[src/rtl/mem_copy_engine_pkg.sv]
// Shared types and constants for the RAM block copy/fill engine.
// The width defaults match the 8K x 32 program/data RAM.
package mem_copy_engine_pkg;

  localparam int DEF_ADDR_W = 13;
  localparam int DEF_DATA_W = 32;

  localparam logic MODE_COPY = 1'b0;
  localparam logic MODE_FILL = 1'b1;

  typedef enum logic [2:0] {
    IDLE = 3'd0,
    RD   = 3'd1,
    WT   = 3'd2,
    WR   = 3'd3,
    FILL = 3'd4,
    FIN  = 3'd5
  } state_t;

endpackage

[src/rtl/mem_copy_engine_if.sv]
// Command and RAM-pin bundle of the copy engine. The engine uses the master
// modport; the CPU polling logic and the RAM together sit on the slave side.
interface mem_copy_engine_if
  import mem_copy_engine_pkg::*;
#(
  parameter int ADDR_W = DEF_ADDR_W,
  parameter int DATA_W = DEF_DATA_W
);

  // Handshake: start is a one-cycle strobe that is accepted only while the
  // engine is idle (busy=0, done=0). Command fields are sampled on that same
  // edge. busy stays high while the command runs, and done pulses for exactly
  // one cycle at the end. A start seen at any other time is dropped.
  logic              start;
  logic              mode;
  logic [ADDR_W-1:0] src_addr;
  logic [ADDR_W-1:0] dst_addr;
  logic [ADDR_W:0]   len;
  logic [DATA_W-1:0] fill_val;
  logic              busy;
  logic              done;
  logic              mem_w_en;
  logic [ADDR_W-1:0] mem_addr;
  logic [DATA_W-1:0] mem_wdata;
  logic [DATA_W-1:0] mem_rdata;

  modport master (
    input  start, mode, src_addr, dst_addr, len, fill_val, mem_rdata,
    output busy, done, mem_w_en, mem_addr, mem_wdata
  );

  modport slave (
    output start, mode, src_addr, dst_addr, len, fill_val, mem_rdata,
    input  busy, done, mem_w_en, mem_addr, mem_wdata
  );

endinterface

[src/rtl/mem_copy_engine.sv]
// RAM block copy (3 cycles/word) and fill (1 cycle/word) master.
// All outputs decode from registered state only.
module mem_copy_engine
  import mem_copy_engine_pkg::*;
#(
  parameter int ADDR_W = DEF_ADDR_W,
  parameter int DATA_W = DEF_DATA_W
) (
  input  logic                clk,
  input  logic                rst_n,
  mem_copy_engine_if.master   bus,
  output state_t              state_dbg
);

  state_t            state_q, state_d;
  logic [ADDR_W-1:0] src_ptr, dst_ptr;
  logic [ADDR_W:0]   remaining;
  logic [DATA_W-1:0] data_q, fill_q;

  assign state_dbg = state_q;

  always_ff @(posedge clk or negedge rst_n) begin
    if (!rst_n) state_q <= IDLE;
    else        state_q <= state_d;
  end

  always_comb begin
    state_d = state_q;
    unique case (state_q)
      IDLE: begin
        if (bus.start) begin
          if (bus.len == '0)              state_d = FIN;
          else if (bus.mode == MODE_FILL) state_d = FILL;
          else                            state_d = RD;
        end
      end
      RD:      state_d = WT;
      WT:      state_d = WR;
      WR:      state_d = (remaining == (ADDR_W+1)'(1)) ? FIN : RD;
      FILL:    state_d = (remaining == (ADDR_W+1)'(1)) ? FIN : FILL;
      FIN:     state_d = IDLE;
      default: state_d = IDLE;
    endcase
  end

  // Pointers wrap naturally at ADDR_W bits; remaining is one bit wider so
  // that a full-RAM count of 2^ADDR_W fits.
  always_ff @(posedge clk or negedge rst_n) begin
    if (!rst_n) begin
      src_ptr   <= '0;
      dst_ptr   <= '0;
      remaining <= '0;
      data_q    <= '0;
      fill_q    <= '0;
    end else begin
      unique case (state_q)
        IDLE: begin
          if (bus.start) begin
            src_ptr   <= bus.src_addr;
            dst_ptr   <= bus.dst_addr;
            remaining <= bus.len;
            fill_q    <= bus.fill_val;
          end
        end
        WT: data_q <= bus.mem_rdata;
        WR: begin
          src_ptr   <= src_ptr + ADDR_W'(1);
          dst_ptr   <= dst_ptr + ADDR_W'(1);
          remaining <= remaining - (ADDR_W+1)'(1);
        end
        FILL: begin
          dst_ptr   <= dst_ptr + ADDR_W'(1);
          remaining <= remaining - (ADDR_W+1)'(1);
        end
        default: ;
      endcase
    end
  end

  always_comb begin
    bus.busy      = 1'b0;
    bus.done      = 1'b0;
    bus.mem_w_en  = 1'b0;
    bus.mem_addr  = '0;
    bus.mem_wdata = '0;
    unique case (state_q)
      RD, WT: begin
        bus.busy     = 1'b1;
        bus.mem_addr = src_ptr;
      end
      WR: begin
        bus.busy      = 1'b1;
        bus.mem_w_en  = 1'b1;
        bus.mem_addr  = dst_ptr;
        bus.mem_wdata = data_q;
      end
      FILL: begin
        bus.busy      = 1'b1;
        bus.mem_w_en  = 1'b1;
        bus.mem_addr  = dst_ptr;
        bus.mem_wdata = fill_q;
      end
      FIN:     bus.done = 1'b1;
      default: ;
    endcase
  end

endmodule
[src/flat_wrapper.sv]
// flat-port wrapper written by rule: the top's interface ports become plain ports
module mem_copy_engine_flat import mem_copy_engine_pkg::*;
#(
  parameter int ADDR_W = DEF_ADDR_W,
  parameter int DATA_W = DEF_DATA_W
)
  (clk, rst_n, state_dbg, bus_start, bus_mode, bus_src_addr, bus_dst_addr, bus_len, bus_fill_val, bus_mem_rdata, bus_busy, bus_done, bus_mem_w_en, bus_mem_addr, bus_mem_wdata);
  mem_copy_engine_if #(.ADDR_W(ADDR_W), .DATA_W(DATA_W)) bus_i ();
  input  logic clk;
  input  logic rst_n;
  output state_t state_dbg;
  input wire logic [$bits(bus_i.start)-1:0] bus_start;
  input wire logic [$bits(bus_i.mode)-1:0] bus_mode;
  input wire logic [$bits(bus_i.src_addr)-1:0] bus_src_addr;
  input wire logic [$bits(bus_i.dst_addr)-1:0] bus_dst_addr;
  input wire logic [$bits(bus_i.len)-1:0] bus_len;
  input wire logic [$bits(bus_i.fill_val)-1:0] bus_fill_val;
  input wire logic [$bits(bus_i.mem_rdata)-1:0] bus_mem_rdata;
  output wire logic [$bits(bus_i.busy)-1:0] bus_busy;
  output wire logic [$bits(bus_i.done)-1:0] bus_done;
  output wire logic [$bits(bus_i.mem_w_en)-1:0] bus_mem_w_en;
  output wire logic [$bits(bus_i.mem_addr)-1:0] bus_mem_addr;
  output wire logic [$bits(bus_i.mem_wdata)-1:0] bus_mem_wdata;
  assign bus_i.start = bus_start;
  assign bus_i.mode = bus_mode;
  assign bus_i.src_addr = bus_src_addr;
  assign bus_i.dst_addr = bus_dst_addr;
  assign bus_i.len = bus_len;
  assign bus_i.fill_val = bus_fill_val;
  assign bus_i.mem_rdata = bus_mem_rdata;
  assign bus_busy = bus_i.busy;
  assign bus_done = bus_i.done;
  assign bus_mem_w_en = bus_i.mem_w_en;
  assign bus_mem_addr = bus_i.mem_addr;
  assign bus_mem_wdata = bus_i.mem_wdata;
  mem_copy_engine #(.ADDR_W(ADDR_W), .DATA_W(DATA_W)) u_core (.clk(clk), .rst_n(rst_n), .bus(bus_i), .state_dbg(state_dbg));
endmodule
[config.mk]
export PLATFORM = ihp-sg13g2
export DESIGN_NAME = mem_copy_engine_flat
export DESIGN_NICKNAME = d
export VERILOG_FILES = /design/src/rtl/mem_copy_engine_pkg.sv /design/src/rtl/mem_copy_engine_if.sv /design/src/rtl/mem_copy_engine.sv /design/src/flat_wrapper.sv
export SDC_FILE = /design/constraint.sdc
export NUM_CORES = 1
export LEC_CHECK = 0
export BUFFER_PORTS_ARGS = -buffer_cell sg13g2_buf_4
export CELL_PAD_IN_SITES_DETAIL_PLACEMENT = 2
export CELL_PAD_IN_SITES_GLOBAL_PLACEMENT = 2
export CORE_MARGIN = 25
export CORE_UTILIZATION = 38
export DETAILED_ROUTE_END_ITERATION = 12
export PLACE_DENSITY = 0.89
export SLEW_MARGIN = 20
export SYNTH_ARGS = -nofsm -noshare
export SYNTH_HDL_FRONTEND = slang
export SYNTH_SLANG_ARGS = --single-unit
[constraint.sdc]
create_clock -name clk -period 3.38 [get_ports clk]
set_input_delay 0.169 -clock clk [delete_from_list [all_inputs] [get_ports clk]]
set_output_delay 0.169 -clock clk [all_outputs]
set_load 0.1 [all_outputs]
# After elaboration in Yosys (flattened, before gate mapping)
# Index checks and enable logic that the tools add are counted.
dict set report totals {
  in_bits 108
  output_inout_bits 51
  regBits 107
  elab_cells 43
}
dict set report op_classes {
  reduce_logical 10
  eq_ne 7
  mux 17
  n_addsub 3
}
# operator n
set op_table {}
lappend op_table {{$pmux W13 S2} 3}
lappend op_table {{$pmux W32 S2} 1}
lappend op_table {{$pmux W14 S2} 1}
lappend op_table {{$add A13 B1 Y13 const B} 2}
lappend op_table {{$mux W13} 2}
lappend op_table {{$pmux W3 S5} 1}
lappend op_table {{$eq A14 B1 Y1 const B} 1}
lappend op_table {{$logic_not A14 Y1} 1}
lappend op_table {{$mux W14} 1}
lappend op_table {{$sub A14 B1 Y14 const B} 1}
lappend op_table {{$mux W3} 4}
lappend op_table {{$eq A3 B2 Y1 const B} 2}
lappend op_table {{$eq A3 B3 Y1 const B} 2}
lappend op_table {{$reduce_and A2 Y1} 3}
lappend op_table {{$mux W1} 4}
lappend op_table {{$reduce_bool A2 Y1} 2}
lappend op_table {{$reduce_or A2 Y1} 2}
lappend op_table {{$reduce_or A4 Y1} 1}
lappend op_table {{$eq A3 B1 Y1 const B} 1}
lappend op_table {{$logic_not A3 Y1} 1}
lappend op_table {{$ne A2 B2 Y1 const B} 1}

# Depth between registers and ports, before layout
# Gate-level depths: netlist of the first run.
dict set report depth {
  ltp_word 4
  depth_mapped 9
  ltp_nobuf 5
}

# Worst setup path before layout of the first run
# No wires, ideal clock.
dict set report synth_timing {
  kind {reg2out}
  from {register u_core.state_q[1], in the netlist u_core.state_dbg[1]}
  to {output port bus_mem_addr[4]}
  arrival_ns 1.719
  slack_ns 1.492
  t_required_ns 3.211
  path_stages_with_launch 10
  path_buffers 4
  path_cell_list {dfrbpq_1 -> buf_8 -> nor2b_1 -> and2_1 -> buf_8 -> or2_1 -> buf_2 -> buf_4 -> a22oi_1 -> inv_1}
}
dict set report synth_via {
  elab_chain_cells 3
  elab_cells_between_ends 7
  classes_between {eq/ne (4); mux (1); reduce/logical (2)}
}
# element line
set synth_rtl {}
lappend synth_rtl {{start, declared} mem_copy_engine.sv:15} ;# state_t state_q, state_d;
lappend synth_rtl {{start signal, assigned} mem_copy_engine.sv:24} ;# else state_q <= state_d;
lappend synth_rtl {{$eq A3 B1 Y1 (tied with other cells)} mem_copy_engine.sv:86} ;# unique case (state_q)
lappend synth_rtl {{$reduce_or A2 Y1} n/a}
lappend synth_rtl {{$pmux W13 S2 *} mem_copy_engine.sv:86}
lappend synth_rtl {{end, declared} flat_wrapper.sv:22} ;# output wire logic [$bits(bus_i.mem_addr)-1:0] bus_mem_addr;
# Every way passes the cells marked *; elsewhere a longest branch is shown, timed or not.

# Worst setup path in the final report of the first run
dict set report layout_timing {
  from {register u_core.state_q[0], in the netlist u_core.state_dbg[0]}
  to {output port bus_mem_wdata[3]}
}
dict set report layout_via {
  elab_chain_cells 2
  elab_cells_between_ends 3
  classes_between {eq/ne (2); mux (1)}
}
# element line
set layout_rtl {}
lappend layout_rtl {{$eq A3 B3 Y1 or $eq A3 B2 Y1 (tied branches)} mem_copy_engine.sv:86}
lappend layout_rtl {{$pmux W32 S2 *} mem_copy_engine.sv:86}
lappend layout_rtl {{end, declared} flat_wrapper.sv:23} ;# output wire logic [$bits(bus_i.mem_wdata)-1:0] bus_mem_wdata;
# Marks and branches as above.

==> flow_summary.ini, run 1 <==
[logic_synthesis]
ys_seq_area_share_pct = 51.35
synth.area.top_cells = dfrbpq_1 (51%), mux2_1 (12%), a22oi_1 (6.6%)
ys_ff_latch = 107
netlist_instances = 580
synth_fp_nets = 688
yosysTopAreaCellShare_pct = 51.35
yosysWarnings = 1
synth_area_sq_mm = 0.01021
postSynthAreaPerCell_sq_um = 17.60
yosysTopAreaCell = dfrbpq_1
yosysUniqueCellTypes = 31

[place]
place_congestion = 0.5801
port_buffers = 158
dpl.hpwl_mm = 24.02

[global_routing]
grt_pass1_vias = 5577
grt_pass1_wl_mm = 44.28
grt_antenna_before_repair = 0
grt_max_degree = 17
grtUsageTotal_pct = 8.666
grt_remaining_overflow = 0

[final_layout]
diodes = 0
drive_gt1_share_pct = 24.09
fillers = 1577
final_common_cell = buf_4
final_cell_mix = buf_4 (158), dfrbpq_1 (107), inv_1 (75)
syn_to_final_growth_pct = 29.11
nets = 877

[die]
die_w_um = 213.9
initial_core_util_pct = 39.40
top_level_ports = 159
die_h_um = 213.9
core_sq_mm = 0.02591
dieArea_sq_mm = 0.04576
row_count = 42
taps = 0

[setup_path]
crit_path_frequent_cell = buf_1
r2r_cells = 7
crit_arrival_ps = 1960
critPathLaunchType = flop
crit_chain = buf_1 > nor2_1 > and2_1 > buf_1 > buf_1 > a22oi_1 > inv_1 > buf_4
cp_max_fo = 8
end_kind = primary output
worst-setup-path-type = flop to primary output
required_ps = 3210
critPathMaxStageDelay_ps = 260
cpMaxStageDelayCell = and2_1

[power_and_ir_drop]
p_leak_nw = 883.3
ir_drop_mv = 10.42
totalPowerFinal_w = 0.007049
p_per_area_mw_per_mm2 = 534.7

[sta]
drv_fanout = 1
grt_setup_unrepaired = no
finalCritPeriodShare_pct = 63.07
fin_skew_ps = 7.704
min_period_ps = 2132
fmax_mhz = 469.1
tightest_slew_ps = 493.2
relSlewSlack_pct = 80.33
setup_violations = 0
final.setup.tns_ps = 0
maxSlewViolCount = 0
finalHoldViolCount = 0

[routing]
drc = 0
vias = 5027
dr.pass1.iters = 4
ant_nets = 0
wirelength_mm = 29.81
drt_iter0_markers = 272
vias_per_cell = 6.512
drt-wirelength-per-cell_um = 38.61

[worst_hold_path]
hold_depth = 2
hold_class = primary input to flop

[clock_network]
cts.repair.resized = 0
postCtsSetupBuffers = 0
cts.root.buffer_cell = buf_8
clkSinkCount = 107
clk_pin_slew_ps = 30
insertion_delay_ps = 300
cts_buffer_depth = 2
cts-hold-fix-buffers = 0
h-tree-depth = 4
cts_tree = built
numCtsBuffers = 17

[flow_run]
max-cap-violations = 0

[outcome]
violations = max-fanout violations
status = complete, but fails checks
-- state kept, by name (all words and copies together) (netlist names) --
name / count
u_core.fill_q: 32
u_core.data_q: 32
u_core.src_ptr: 13
u_core.remaining: 14
u_core.state_dbg: 3
u_core.dst_ptr: 13
-- cell usage after synthesis --
cell / instances
dfrbpq_1: 107
inv_1: 70
mux2_1: 65
a22oi_1: 62
o21ai_1: 53
nor2_1: 32
a21oi_1: 27
buf_2: 21
nand2_1: 19
buf_1: 12
nand3_1: 12
nand4_1: 12
and2_1: 8
nand2b_1: 8
nor3_1: 8
or2_1: 8
a21o_1: 7
a221oi_1: 7
buf_4: 7
buf_8: 6
nor4_1: 6
nor2b_1: 5
nor4_2: 5
and4_1: 4
nand3b_1: 2
nor2_2: 2
and3_2: 1
nor2b_2: 1
nor3_2: 1
or4_1: 1
xnor2_1: 1
-- kinds of logic after synthesis --
kind of cell | synth area share (%)
multiplexers | 11.55
AND/OR/NAND/NOR | 12.55
buffers and inverters | 8.834
flip-flops | 51.35
AO/OA/AOI/OAI | 15.57
XOR/XNOR | 0.1422
-- report_power, final --
group | internal, W | switching (W) | total [W]
clock | 0.000713 | 0.000376 | 0.00109
sequential | 0.00258 | 0.000334 | 0.00291
combinational | 0.00102 | 0.00203 | 0.00305
-- critical path: cells and delay by family (launching register included) --
family          cells  cell delay (ps)
compound gates      1              130
buf+inv             5              880
flops               1              240
simple gates        2              410
-- worst paths after layout --
| path | startpoint | end | slack, ps |
|---|---|---|---|
| max | u_core.state_dbg[0] | bus_mem_wdata[3] | 1250 |
| min | bus_mem_rdata[31] | u_core.data_q[31] | 60 |
| max reg2reg | u_core.state_dbg[0] | u_core.fill_q[22] | 1430 |
| min in group asynchronous | rst_n | u_core.dst_ptr[6] | 70 |
| max in group asynchronous | rst_n | u_core.fill_q[19] | 2310 |
| min reg2reg | u_core.dst_ptr[12] | u_core.dst_ptr[12] | 310 |
-- stage by stage --
step	std cells	cell area [sq um]	hold WS [ps]	utilization [%]	setup WS (ps)
global placement	750	12410	287.9	47.88	1618
floorplan	580	10210	266.0	-	1492
finish	772	13180	55.23	50.88	1248
detailed placement	750	12410	304.3	47.88	1433
CTS	772	13180	35.52	50.88	1240
global route	772	13180	10.20	50.88	1086
-- metal layers --
metal,part of all wire [%],vias to the layer above,routed length (um),track usage [%]
Metal1,-,2508,-,-
Metal2,53,2444,15800,21.97
Metal3,45,75,13460,13.46
Metal4,1.9,0,557,0.1639
Metal5,0,-,0,0
-- final cells by class --
| type | count | area (sq um) | share of cell area, % |
|---|---|---|---|
| clock buffer | 17 | 749.3 | 5.685 |
| multi-input combinational | 357 | 4066 | 30.85 |
| timing repair buffer | 216 | 2716 | 20.61 |
| clock inverter | 5 | 27.22 | 0.2065 |
| sequential | 107 | 5242 | 39.77 |
| inverter | 70 | 381.0 | 2.891 |
Power figures use the tool's default switching activity.
==> run 2: changes to the inputs <==
- CORE_UTILIZATION: 38 -> 32
- PLACE_DENSITY: 0.89 -> 0.8
- clock period: 3.38 -> 1.8 ns (I/O delays scaled with it)
==> flow_summary.ini, run 2 (synthesis gave the netlist of run 1 again) <==
[die]
top_level_ports = 159
initial_core_util_pct = 32.97
die_w_um = 228.6
taps = 0
core_sq_mm = 0.03096
row_count = 46
dieArea_sq_mm = 0.05227
die_h_um = 228.6

[setup_path]
cp_max_fo = 8
crit_family = buffers and inverters
crit_path_frequent_cell = buf_4
path_buf_inv = 4
cpMaxStageDelayCell = dfrbpq_1
worst-setup-path-type = flop to primary output
critPathMaxStageDelay_ps = 220
end_kind = primary output
crit_chain = nor2b_2 > and2_2 > buf_4 > buf_2 > a22oi_1 > inv_1 > buf_4
critPathLaunchType = flop
crit_arrival_ps = 1570
required_ps = 1710

[clock_network]
h-tree-depth = 4
numCtsBuffers = 17
clkSinkCount = 107
cts_buffer_depth = 2
cts_tree = built
insertion_delay_ps = 300
postCtsSetupBuffers = 0
clk_pin_slew_ps = 30
cts.root.buffer_cell = buf_8

[routing]
ant_nets = 0
drt_iter0_markers = 345
vias = 5503
vias_per_cell = 6.406
drt-wirelength-per-cell_um = 39.78
drc = 0
dr.pass1.iters = 4
wirelength_mm = 34.17

[final_layout]
top_regs = u_core.data_q (32), u_core.fill_q (32), u_core.remaining (14)
utilization_pct = 47.13
nets = 964
final_common_cell = buf_4
diodes = 0
syn_to_final_growth_pct = 42.95
final_cell_mix = buf_4 (160), dfrbpq_1 (107), dlygate4sd3_1 (74)
drive_gt1_share_pct = 24.91

[global_routing]
grt_remaining_overflow = 0
grt_antenna_before_repair = 0
grt_pass1_vias = 6102
grtUsageTotal_pct = 8.689
grt_pass1_wl_mm = 50.19
grt_max_degree = 17

[sta]
final.setup.tns_ps = 0
min_period_ps = 1656
grt_setup_unrepaired = no
fmax_mhz = 603.7
finalHoldViolCount = 0
finalCritPeriodShare_pct = 92.03
maxSlewViolCount = 0
setup_violations = 0
drv_fanout = 1
fin_skew_ps = 4.751
relSlewSlack_pct = 84.42
tightest_slew_ps = 390.6

[power_and_ir_drop]
p_leak_nw = 1139
ir_drop_mv = 12.26
p_per_area_mw_per_mm2 = 933.2

[outcome]
violations = max-fanout violations
status = complete, but fails checks

[place]
dpl.hpwl_mm = 24.32
port_buffers = 158
place_congestion = 0.5926

[flow_run]
max-cap-violations = 0

[worst_hold_path]
hold_class = primary input to flop
[run 2: worst register-to-register path, stage by stage, from the launching register on]
cell and delay, ps:
dfrbpq_1 230, buf_1 160, nor3_2 160, buf_1 150
buf_1 210, buf_1 220, a21oi_1 90, o21ai_1 120
o21ai_1 60
[run 2: through the flow]
step / hold WS [ps] / instances / power [W] / area, sq um / setup slack, ps
6_report: 20.82 / 859 / 0.01362 / 14600 / 143.5
3_5_place_dp: 263.2 / 763 / 0.01128 / 12570 / 250.9
5_1_grt: 6.823 / 859 / 0.01423 / 14600 / 8.791
4_1_cts: 2.512 / 859 / 0.01350 / 14570 / 5.587
2_1_floorplan: 187.0 / 580 / 0.009575 / 10220 / 23.11
3_3_place_gp: 260.2 / 763 / 0.01106 / 12570 / 375.1
[run 2: what timing repair did]
action                                  in CTS  in global routing
endpoints found under the setup margin      28                 30
pin swaps                                    0                  0
gates cloned                                 0                  0
gates resized for setup                      5                 10
hold buffers                                74                  0
hold endpoints to repair                    74                  0
[run 2: final timing paths]
check	from	endpoint	slack, ps	cells after the start
worst max-delay path	u_core.state_dbg[1]	bus_mem_wdata[16]	140	7
worst min-delay path	bus_src_addr[0]	u_core.src_ptr[0]	20	3
worst max register to register	u_core.state_dbg[0]	u_core.remaining[6]	280	8
worst min register to register	u_core.dst_ptr[3]	u_core.dst_ptr[3]	310	2
max in group asynchronous	rst_n	u_core.remaining[9]	1240	3
min in group asynchronous	rst_n	u_core.data_q[0]	160	2
[run 2: routing by layer]
layer,global-route usage [%],wire length (um),vias to the layer above
Metal5,0,8,-
Metal2,22.10,18640,2736
Metal4,0.06745,427,2
Metal1,-,-,2695
Metal3,13.50,15100,70
[run 2: layout make-up]
class | count | area, sq um
Clock inverter | 5 | 27.22
Fill cell | 1907 | 16370
Inverter | 70 | 395.5
Multi-Input combinational cell | 357 | 4081
Timing Repair Buffer | 303 | 4101
Clock buffer | 17 | 749.3
Sequential cell | 107 | 5242
[run 2: where the power goes]
part           internal [W]  total [W]  switching (W)
Clock               0.00134    0.00206       0.000720
Combinational       0.00211    0.00605        0.00394
Sequential          0.00484    0.00551       0.000666
Total               0.00829     0.0136        0.00533
